**config.mk**
```make
export PLATFORM = ihp-sg13g2
export DESIGN_NAME = uart_rx_param
export DESIGN_NICKNAME = d
export VERILOG_FILES = /design/src/rtl/uart_rx_param.sv
export SDC_FILE = /design/constraint.sdc
export NUM_CORES = 1
export LEC_CHECK = 0
export ABC_AREA = 1
export BUFFER_PORTS_ARGS = -buffer_cell sg13g2_buf_2
export CORE_MARGIN = 22
export CORE_UTILIZATION = 63
export DETAILED_ROUTE_END_ITERATION = 16
export GPL_TIMING_DRIVEN = 0
export PLACE_DENSITY_LB_ADDON = 0.15
export SETUP_SLACK_MARGIN = 0.15
export SLEW_MARGIN = 20
export SYNTH_ARGS = -nofsm -noshare
export SYNTH_HDL_FRONTEND = slang
export SYNTH_SLANG_ARGS = --single-unit
```
**constraint.sdc**
```tcl
create_clock -name clk -period 2.6 [get_ports clk]
set_input_delay 0.78 -clock clk [delete_from_list [all_inputs] [get_ports clk]]
set_output_delay 0.78 -clock clk [all_outputs]
set_load 0.1 [all_outputs]
```
**src/rtl/uart_rx_param.sv**
```systemverilog
// Parametrised UART receiver: 2-flop synchroniser, mid-bit sampling, parity/framing checks, break hold-off.
// valid strobes one cycle after the final stop sample; no backpressure, so the consumer must take every word.
module uart_rx_param #(
  parameter int CLKS_PER_BIT = 5208,
  parameter int DATA_BITS    = 8,
  parameter int PARITY       = 0,
  parameter int STOP_BITS    = 1
) (
  input  logic                 clk,
  input  logic                 reset,
  input  logic                 rx,
  output logic [DATA_BITS-1:0] data,
  output logic                 valid,
  output logic                 parity_err,
  output logic                 frame_err,
  output logic                 busy
);

  localparam int CW   = (CLKS_PER_BIT > 1) ? $clog2(CLKS_PER_BIT) : 1;
  localparam int BW   = $clog2(DATA_BITS);
  localparam int HALF = CLKS_PER_BIT / 2;

  localparam logic [CW-1:0] CNT_LAST = CW'(CLKS_PER_BIT - 1);
  localparam logic [CW-1:0] CNT_HALF = CW'(HALF - 1);
  localparam logic [BW-1:0] BIT_LAST = BW'(DATA_BITS - 1);
  localparam logic          ODD      = (PARITY == 1);
  localparam logic          HAS_PAR  = (PARITY != 0);
  localparam logic          ONE_STOP = (STOP_BITS == 1);

  typedef enum logic [2:0] {
    S_IDLE,
    S_START,
    S_DATA,
    S_PAR,
    S_STOP,
    S_BREAK
  } state_t;

  state_t               state;
  state_t               state_nxt;
  logic                 rx_m;
  logic                 rx_s;
  logic [CW-1:0]        cnt;
  logic [BW-1:0]        bit_idx;
  logic                 stop_idx;
  logic                 stop_bad;
  logic                 par_bad;
  logic [DATA_BITS-1:0] shift;

  logic tick;
  logic half_tick;
  logic last_stop;
  logic stop_bad_now;

  assign tick         = (cnt == CNT_LAST);
  assign half_tick    = (cnt == CNT_HALF);
  assign last_stop    = ONE_STOP | stop_idx;
  assign stop_bad_now = stop_bad | ~rx_s;
  assign busy         = (state != S_IDLE);

  always_ff @(posedge clk) begin
    if (reset) begin
      state <= S_IDLE;
    end else begin
      state <= state_nxt;
    end
  end

  always_comb begin
    state_nxt = state;
    case (state)
      S_IDLE: begin
        if (!rx_s) state_nxt = S_START;
      end
      S_START: begin
        // A start bit that has gone high again by mid-bit is a glitch.
        if (half_tick) state_nxt = rx_s ? S_IDLE : S_DATA;
      end
      S_DATA: begin
        if (tick && (bit_idx == BIT_LAST)) state_nxt = HAS_PAR ? S_PAR : S_STOP;
      end
      S_PAR: begin
        if (tick) state_nxt = S_STOP;
      end
      S_STOP: begin
        if (tick && last_stop) state_nxt = stop_bad_now ? S_BREAK : S_IDLE;
      end
      S_BREAK: begin
        // Wait for the line to release so a held-low line cannot re-trigger a start.
        if (rx_s) state_nxt = S_IDLE;
      end
      default: state_nxt = S_IDLE;
    endcase
  end

  always_ff @(posedge clk) begin
    if (reset) begin
      rx_m       <= 1'b1;
      rx_s       <= 1'b1;
      cnt        <= '0;
      bit_idx    <= '0;
      stop_idx   <= 1'b0;
      stop_bad   <= 1'b0;
      par_bad    <= 1'b0;
      shift      <= '0;
      data       <= '0;
      valid      <= 1'b0;
      parity_err <= 1'b0;
      frame_err  <= 1'b0;
    end else begin
      rx_m  <= rx;
      rx_s  <= rx_m;
      valid <= 1'b0;
      case (state)
        S_IDLE: begin
          cnt      <= '0;
          bit_idx  <= '0;
          stop_idx <= 1'b0;
          stop_bad <= 1'b0;
          par_bad  <= 1'b0;
        end
        S_START: begin
          cnt <= half_tick ? '0 : cnt + 1'b1;
        end
        S_DATA: begin
          cnt <= tick ? '0 : cnt + 1'b1;
          if (tick) begin
            // Shifting in at the MSB leaves the first (LSB) bit at position 0 after the last shift.
            shift   <= {rx_s, shift[DATA_BITS-1:1]};
            bit_idx <= bit_idx + 1'b1;
          end
        end
        S_PAR: begin
          cnt <= tick ? '0 : cnt + 1'b1;
          if (tick) par_bad <= rx_s ^ (^shift) ^ ODD;
        end
        S_STOP: begin
          cnt <= tick ? '0 : cnt + 1'b1;
          if (tick) begin
            stop_idx <= 1'b1;
            stop_bad <= stop_bad_now;
            if (last_stop) begin
              data       <= shift;
              valid      <= 1'b1;
              parity_err <= par_bad;
              frame_err  <= stop_bad_now;
            end
          end
        end
        default: begin
          cnt <= '0;
        end
      endcase
    end
  end

endmodule

```
==> results of run 1 <==
-- placed cells by master (no fill, tap or decap), types with 8 or more instances in the layout --
| cell | n |
|---|---|
| a21oi_1 | 28 |
| buf_1 | 12 |
| buf_2 | 14 |
| buf_4 | 9 |
| dfrbpq_1 | 42 |
| inv_1 | 41 |
| nand2_1 | 20 |
| nand2b_1 | 8 |
| nor2_1 | 28 |
| nor3_1 | 14 |
| o21ai_1 | 20 |
| tiehi | 42 |
| xnor2_1 | 9 |
-- where the power goes --
part	internal, mW	switching (mW)	total (mW)
combinational	0.0593	0.148	0.207
sequential	0.902	0.0156	0.918
clock	0.134	0.144	0.278
total	1.10	0.307	1.40
-- cell usage after synthesis --
library cell	instances	area share, %
nor3_1	14	3.4
nand3_1	4	0.98
xnor2_1	9	3.5
nand4_1	4	1.2
inv_4	1	0.29
nand2_1	20	3.9
inv_1	35	5.1
inv_2	2	0.39
a21oi_1	28	6.9
nand2b_1	8	2.0
tiehi	1	0.20
xor2_1	1	0.39
a21o_1	1	0.34
a221oi_1	1	0.39
nor2_1	28	5.5
nor2_2	1	0.29
nand2_2	1	0.29
o21ai_1	20	4.9
buf_1	5	0.98
dfrbpq_1	42	56
nor4_1	4	1.2
nor2b_1	4	0.98
nor3_2	3	1.3
-- metal layers --
layer	global-route usage [%]	wire, um
Metal2	17.0	3300
Metal3	8.31	2370
Metal4	0	163
Metal5	0	0
-- critical path: cells and delay by family, from the launching register on --
kind / cells / cell delay, ps
buffers and inverters: 1 / 240
DFF: 1 / 230
and+or+nand+nor: 2 / 300
-- sequential cells by signal, summed over array words and instances, names as in the netlist --
signal      count
rx_s            1
shift           8
stop_bad        1
frame_err       1
par_bad         1
valid           1
cnt            13
rx_m            1
bit_idx         3
data            8
state           3
parity_err      1
-- worst max-delay path by stage --
stage / slack, ps / to / start / depth (start not counted)
2_1_floorplan: 1020 / busy / state[0] / 2
3_3_place_gp: 980 / data[3] / reset / 6
3_5_place_dp: 780 / data[3] / reset / 8
4_1_cts: 820 / busy / state[0] / 3
5_1_grt: 720 / busy / state[0] / 3
6_report: 830 / busy / state[0] / 3
-- metrics by stage --
step	hold WS, ps	instances
final	277	314
after global routing	291	314
after CTS	277	314
after detailed placement	262	299
after global placement	258	292
after floorplan	253	278
-- area by class of cell --
type,count,share of cell area [%]
Sequential cell,42,47.4
Multi-Input combinational cell,151,31.9
Tie cell,42,7.02
Inverter,38,4.97
Timing Repair Buffer,21,4.10
Clock buffer,9,3.01
Buffer,5,0.836
Clock inverter,6,0.752
-- logic make-up (layout without fill, tap and decap cells) --
kind of cell           count (synthesis)  in the layout  share of synthesized area, %
buffers and inverters                 43             79                          6.81
AND/OR/NAND/NOR                       91             91                          21.0
AO/OA/AOI/OAI                         50             50                          12.5
other                                  1             42                         0.196
flip-flops                            42             42                          55.6
XOR/XNOR                              10             10                          3.92
==> impl_results.md, run 1 <==
* Status: completed
* First-pass GRT wire length at between 9 and 10 mm
* Required @ worst endpoint at approximately 1800 ps
* 1st-pass router iterations at 4
* Post-synth cell types at 23
* Post-route minimum period at around 1800 ps
* Setup-failing EPs final at 0
* Final WL at between 5 and 6 mm
* Clock Pin Slew Worst Setup and Hold Paths at roughly 50 ps
* Pwr dens at 323 nW/um2
* VDD IR max at 0.00307 V
* Critical path type: reg2out
* Wire per inst at 18.6 um
* Setup Total Neg Slack at 0 ps
* Overflow after GRT at 0
* Largest net degree at the start of global routing at 9
* Crit path setup slack, layout at approximately 830 ps
* Final Skew at around 5.7 ps
* Max-fanout violation count at 0
* LEAKAGE at between 100 and 150 nW
* Boundary Pins at 15
* Design Area, Final at 4340 um2
* CTS tree: built
* Num rows at 20
* Post-layout util at approximately 75%
* Initial antenna violation count at 0
* Placer Congestion at ~0.47
* Worst reg2reg path endpoint: shift[1]
* Crit path DAT at between 900 and 1000 ps
* Hold Buf Count CTS at 0
* Final hold violations at 0
* Crit-path max FO at 6
* Via count at between 1.5k and 2k
* Fill count at 274
* RSZ-0062 raised after global routing: false
* Worst-Skew Late Latency at about 230 ps
* Dpl ws at between 700 and 800 ps
* Worst setup EP type: primary output
* CTS max path bufs at 2
* Worst R2R Setup Slack at between 1000 and 1500 ps
* Cell Chain, Critical Path: nor2_1 -> nand2_1 -> buf_2
* Layout area overhead at 17.2%
* DRC errors left at 0
* Clock Sinks at between 40 and 50
* Taps Inserted at 0
* Antenna Nets Post-Route at 0
* HP Start: rx_m
* IO buf count at 14
* Post-CTS setup buffers at 0
* YS warnings at 1
* Die Ht at ~120 um
* DIE AREA at 14600 um2
* Slew Viols, Final at 0
* Syn Area/Cell at between 15 and 20 um2
* # diodes at 0
* Min-Delay Path Depth at 1
* Worst reg2reg path depth at 10
* Core area at around 5800 um2
* Placement Cell Area at roughly 4200 um2
* H-tree levels at 3
* MaxCap Viol Count at 0
* Storage cell area at about 2000 um2
* Flip-flop and latch count after synthesis at between 40 and 50
* Reg-to-Reg Start: cnt[0]
* DIE WIDTH at about 120 um
* CP max-delay cell: buf_2
* DP HPWL at approximately 4.5 mm
* CTS buffer count at 9
* Root Driver: buf_4
* Worst slew pin tran at roughly 270 ps
* Startpoint Class: flip-flop
* Hold Crit Class: reg2reg
* Crit-path max cell delay at approximately 240 ps
* Layout net count at approximately 310
* Post-Synthesis Cells at between 200 and 250
* Vias in the first global route at 1683
* DRT iter0 DRCs at 43
* Fmax at 565 MHz
* Final period util at 68.1%
* GRT Util Overall at around 6.0%
* Share of cells above drive strength 1 at under 10%
* DR vias/cell at about 5.3
* Mapped Area at roughly 3700 um2
* Total power draw at approximately 1.4 mW
* Hold Path Sink: rx_s
* CTS resizes at 0
* Sequential share of the synthesized area at around 56%
* Area taken by multi-input logic gates at roughly 1400 um2
* Initial Util at ~64%
* Max-slew headroom at between 80% and 90%
Power figures use the tool's default switching activity.
==> inputs of run 2 (changes only) <==
--- a/config.mk
+++ b/config.mk
@@ -8,7 +8,7 @@
 export ABC_AREA = 1
 export BUFFER_PORTS_ARGS = -buffer_cell sg13g2_buf_2
 export CORE_MARGIN = 22
-export CORE_UTILIZATION = 63
+export CORE_UTILIZATION = 53
 export DETAILED_ROUTE_END_ITERATION = 16
 export GPL_TIMING_DRIVEN = 0
 export PLACE_DENSITY_LB_ADDON = 0.15
==> constraint.sdc (replaced) <==
create_clock -name clk -period 1.5 [get_ports clk]
set_input_delay 0.45 -clock clk [delete_from_list [all_inputs] [get_ports clk]]
set_output_delay 0.45 -clock clk [all_outputs]
set_load 0.1 [all_outputs]
==> impl_results.md, run 2 (synthesis gave the netlist of run 1 again) <==
* Die Ht at 128 um
* LEAKAGE at around 150 nW
* Gate power share at between 10% and 20%
* DIE AREA at roughly 16000 um2
* Wl on Metal2 at slightly below 3 mm
* Status: completed
* Slew Viols, Final at 0
* HP Start: cnt[0]
* Max-slew headroom at approximately nine tenths
* Pwr dens at 545 nW/um2
* Worst slew pin tran at between 200 and 250 ps
* Vias in the first global route at approximately 1.7k
* RSZ-0062 raised after global routing: true
* Number of flip-flops under the largest register name at 13
* DR vias/cell at 5.07
* CP max-delay cell: dfrbpq_2
* Fmax at 780 MHz
* Final hold violations at 0
* Root Driver: buf_4
* Commonest non-fill, non-tap cell in the layout: tiehi
* CTS max path bufs at 2
* DIE WIDTH at 128 um
* Clock power share at between 10% and 20%
* # diodes at 0
* Worst Setup SP: cnt[12]
* Reg-to-Reg Start: cnt[12]
* Wire per inst at 17.6 um
* Layout area overhead at 23.5%
* IO buf count at 14
* Crit-path max FO at 8
* Cell Chain, Critical Path: nand2_1 -> nor3_2 -> nand2_2 -> nor3_2 -> buf_1 -> buf_2 -> nand2b_1 -> buf_2 -> buf_4 -> o21ai_1 -> a21oi_1
* Sw Ratio at between 20% and 30%
* Taps Inserted at 0
* Largest Register: cnt
* Core area at between 6000 and 7000 um2
* Layout net count at between 300 and 400
* 1st-pass router iterations at 4
* P_sw at 0.563 mW
* CTS tree: built
* Max-fanout violation count at 0
* Final Skew at 6.89 ps
* Crit path DAT at ~1400 ps
* Worst setup EP type: flip-flop
* Worst reg2reg path depth at 11
* Initial Util at roughly 56%
* Most frequent cells in the layout: 42 x tiehi, 38 x inv_1, 37 x dfrbpq_1
* Critical path type: reg2reg
* Final Non-Filler Cells at 333
* Largest net degree at the start of global routing at 9
* Num rows at 21
* CTS buffer count at 9
* Worst-Skew Late Latency at ~230 ps
* Placer Congestion at about 0.47
* Min-Delay Path Depth at 1
* DRT iter0 DRCs at between 70 and 80
* MaxCap Viol Count at 0
* Via count at around 1.7k
* GRT Util Overall at about 5.2%
* Antenna Nets Post-Route at 0
* Clock Sinks at 42
* H-tree levels at 3
* Metal4 wire length at about 160 um
* Sequential Power Share at 63.9%
* Share of cells above drive strength 1 at between 10% and 20%
* Clock Pin Slew Worst Setup and Hold Paths at 40 ps
* Boundary Pins at 15
* Metal3 wire len at about 2.7 mm
* Overflow after GRT at 0
* DP HPWL at between 4 and 5 mm
* Post-route minimum period at about 1300 ps
* Initial antenna violation count at 0
* Setup Total Neg Slack at 0 ps
* Max layer used: Metal4
* VDD IR max at about 0.0043 V
* Setup-failing EPs final at 0
* Top Registers: cnt: 13 flops, data: 8 flops, shift: 8 flops
* Cell-internal power at between 1.5 and 2 mW
* Required @ worst endpoint at 1600 ps
* Crit-path max cell delay at roughly 210 ps
* Final WL at between 5 and 6 mm
* DRC errors left at 0
* First-pass GRT wire length at a little over 9 mm
* Inst Count DP at roughly 300
* Startpoint Class: flip-flop
* Final period util at 85.5%
* Hold Crit Class: reg2reg
run 2: cell types whose count changed in the layout (fill, tap and decap cells not counted), moves of 3 or more:
cell,delta
dfrbpq_1,-5
dfrbpq_2,+5
buf_4,+4
nor2_1,-3
buf_1,+11
inv_1,-3
nor2_2,+3
buf_2,+4
inv_2,+3
nand2_2,+4
nand2_1,-4
run 2: per-layer routing:
metal | track usage, % | vias up
Metal5 | 0 | -
Metal4 | 0 | 0
Metal3 | 8.95 | 19
Metal2 | 12.1 | 713
Metal1 | - | 955
run 2: worst max-delay path: cells and delay by family (launching register included):
kind | cells | cell delay (ps)
AND/OR/NAND/NOR | 5 | 440
AO/OA/AOI/OAI | 2 | 150
flip-flops | 1 | 210
buffers and inverters | 4 | 360
run 2: timing repair:
| item | CTS | global route |
|---|---|---|
| setup buffers | 5 | 14 |
| pin swaps | 4 | 10 |
| hold buffers | 0 | 0 |
| endpoints found under the setup margin | 18 | 21 |
| cloned | 0 | 0 |
| resized for setup | 7 | 22 |
run 2: power groups by stage:
stage	Clock (mW)	Sequential, mW	Combinational (mW)
4_1_cts	0.508	1.59	0.363
5_1_grt	0.552	1.60	0.450
2_1_floorplan	0	1.60	0.281
3_5_place_dp	0	1.61	0.349
3_3_place_gp	0	1.61	0.340
6_report	0.490	1.59	0.409
run 2: worst paths after layout:
check                               end  slack [ps]
worst min register to register   cnt[0]         270
worst max-delay path            data[7]         220
worst max register to register  data[7]         220
worst min-delay path             cnt[0]         270
run 2: layout make-up:
| cell class | count | area (um2) |
|---|---|---|
| flip-flops and latches | 42 | 2070 |
| plain buffers | 5 | 38.1 |
| fillers | 333 | 2020 |
| tie cells | 42 | 305 |
| multi-input cells | 151 | 1430 |
| clock buffers | 9 | 131 |
| inverters | 38 | 221 |
| clock inverters | 6 | 32.7 |
| repair buffers | 40 | 350 |
run 2: metrics by stage:
step                      util [%]  instance area (um2)  power, mW  hold slack, ps  setup WS (ps)
after floorplan                  -                 4000       1.88             253            186
after global placement        62.6                 4130       1.95             255           94.3
after detailed placement      63.4                 4180       1.96             260          -91.1
after CTS                     66.7                 4400       2.46             273            108
after global routing          69.4                 4570       2.60             270            106
final                         69.4                 4570       2.49             267            218
==> inputs of run 3 (changes only) <==
--- a/config.mk
+++ b/config.mk
@@ -7,7 +7,7 @@
 export LEC_CHECK = 0
 export ABC_AREA = 1
 export BUFFER_PORTS_ARGS = -buffer_cell sg13g2_buf_2
-export CORE_MARGIN = 22
+export CORE_MARGIN = 25
 export CORE_UTILIZATION = 53
 export DETAILED_ROUTE_END_ITERATION = 16
 export GPL_TIMING_DRIVEN = 0
==> impl_results.md, run 3 (synthesis gave the netlist of run 1 again) <==
* Placement Cell Area at 4180 um2
* First-pass GRT wire length at 9.38 mm
* Worst setup EP type: primary output
* Storage cell area at approximately 2100 um2
* IO buf count at 14
* Max-fanout violation count at 0
* Via count at ~1.7k
* Hold Crit Class: reg2reg
* Worst reg2reg path endpoint: bit_idx[1]
* Hold Buf Count CTS at 0
* Worst slew pin tran at between 200 and 250 ps
* Final period util at a little over four fifths
* Max-slew headroom at about nine tenths
* Largest net degree at the start of global routing at 9
* Slew Viols, Final at 0
* H-tree levels at 3
* Hold Path Sink: rx_s
* Reg-to-Reg Start: cnt[1]
* Num rows at 21
* Number of flip-flops under the largest register name at 13
* Design Area, Final at 4510 um2
* Boundary Pins at 15
* Area taken by multi-input logic gates at around 1400 um2
* Layout net count at between 300 and 400
* MaxCap Viol Count at 0
* Crit path DAT at 820 ps
* Clock Sinks at between 40 and 50
* CP max-delay cell: dfrbpq_1
* Final Skew at 6.63 ps
* GRT Util Overall at around 4.6%
* Top Registers: cnt: 13 flops, data: 8 flops, shift: 8 flops
* Layout area overhead at 21.8%
* Worst R2R Setup Slack at ~250 ps
* Startpoint Class: flip-flop
* Status: completed
* Die Ht at ~130 um
* Commonest non-fill, non-tap cell in the layout: tiehi
* Setup-failing EPs final at 0
* Fill count at between 300 and 400
* LEAKAGE at 146 nW
* Cell Chain, Critical Path: nor2_2 -> nand2_2 -> buf_4
* Final hold violations at 0
* Required @ worst endpoint at roughly 1100 ps
* Final Non-Filler Cells at 325
* 1st-pass router iterations at 4
* Worst-Skew Late Latency at approximately 220 ps
* Largest Register: cnt
* DIE WIDTH at around 130 um
* Crit-path max FO at 6
* Initial Util at a little under three fifths
* Taps Inserted at 0
* Fmax at a little under 800 MHz
* Inst Count DP at ~300
* Share of cells above drive strength 1 at roughly 17%
* Critical path type: reg2out
* Vias in the first global route at between 1.5k and 2k
* Root Driver: buf_4
* DP HPWL at approximately 4.2 mm
* Pwr dens at between 500 and 600 nW/um2
* Antenna Nets Post-Route at 0
* Overflow after GRT at 0
* Final WL at 5.74 mm
* Wire per inst at about 18 um
* DRC errors left at 0
* # diodes at 0
* Post-route minimum period at between 1000 and 1500 ps
* VDD IR max at 0.00574 V
* Core area at ~6600 um2
* CTS max path bufs at 2
* CTS tree: built
* RSZ-0062 raised after global routing: true
* Min-Delay Path Depth at 1
* Placer Congestion at 0.488
* Most frequent cells in the layout: 42 x tiehi, 39 x inv_1, 37 x dfrbpq_1
* Worst reg2reg path depth at 12
* Crit-path max cell delay at 240 ps
* Clock Pin Slew Worst Setup and Hold Paths at roughly 50 ps
* DRT iter0 DRCs at 62
* CTS buffer count at 9
* Initial antenna violation count at 0
* DR vias/cell at 5.13
* HP Start: rx_m
* DIE AREA at between 15000 and 20000 um2
## run 3: cell types whose count changed in the layout (fill, tap and decap cells not counted), sizes merged
cell  previous run  this run
buf             54        46
## run 3: what timing repair did
| action | in CTS | in global routing |
|---|---|---|
| gates resized for setup | 7 | 18 |
| pin swaps | 4 | 8 |
| setup buffers | 5 | 6 |
| endpoints found under the setup margin | 17 | 21 |
## run 3: worst max-delay path, delay by kind of cell, from the launching register on
kind,cells,cell delay (ps)
buffers and inverters,1,160
flip-flops,1,240
AND/OR/NAND/NOR,2,190
## run 3: how the worst max path moves through the flow
| stage | to | cells after the start | slack [ps] | start |
|---|---|---|---|---|
| 6_report | busy | 3 | 230 | state[0] |
| 3_3_place_gp | bit_idx[1] | 10 | 90 | cnt[2] |
| 3_5_place_dp | bit_idx[1] | 12 | -80 | cnt[2] |
| 5_1_grt | bit_idx[1] | 12 | 120 | cnt[1] |
| 2_1_floorplan | bit_idx[1] | 7 | 190 | state[0] |
| 4_1_cts | bit_idx[1] | 12 | 120 | cnt[0] |
## run 3: layout make-up
type                            count  area share [%]
Sequential cell                    42            45.8
Multi-Input combinational cell    151            31.5
Tie cell                           42            6.76
Timing Repair Buffer               32            6.64
Inverter                           38            4.87
Clock buffer                        9            2.90
Buffer                              5           0.845
Clock inverter                      6           0.724
## run 3: power breakdown
group / total (mW) / switching (mW) / internal (mW)
logic: 0.385 / 0.262 / 0.123
clock network: 0.486 / 0.253 / 0.232
registers: 1.60 / 0.0289 / 1.57
total: 2.47 / 0.544 / 1.92
## run 3: stage by stage
step / power, mW / util, % / hold WS (ps) / setup TNS [ps] / setup WS [ps]
after floorplan: 1.88 / - / 253 / 0 / 186
after global placement: 1.95 / 62.6 / 256 / 0 / 94.9
after detailed placement: 1.96 / 63.4 / 260 / -134 / -84.8
after CTS: 2.45 / 66.9 / 272 / 0 / 118
after global routing: 2.58 / 68.4 / 290 / 0 / 120
final: 2.47 / 68.4 / 272 / 0 / 233
## run 3: layer usage
layer | global-route usage (%) | wire (um) | up-vias
Metal1 | - | - | 934
Metal5 | 0 | 0 | -
Metal3 | 8.10 | 2730 | 25
Metal4 | 0 | 147 | 0
Metal2 | 10.7 | 2860 | 707
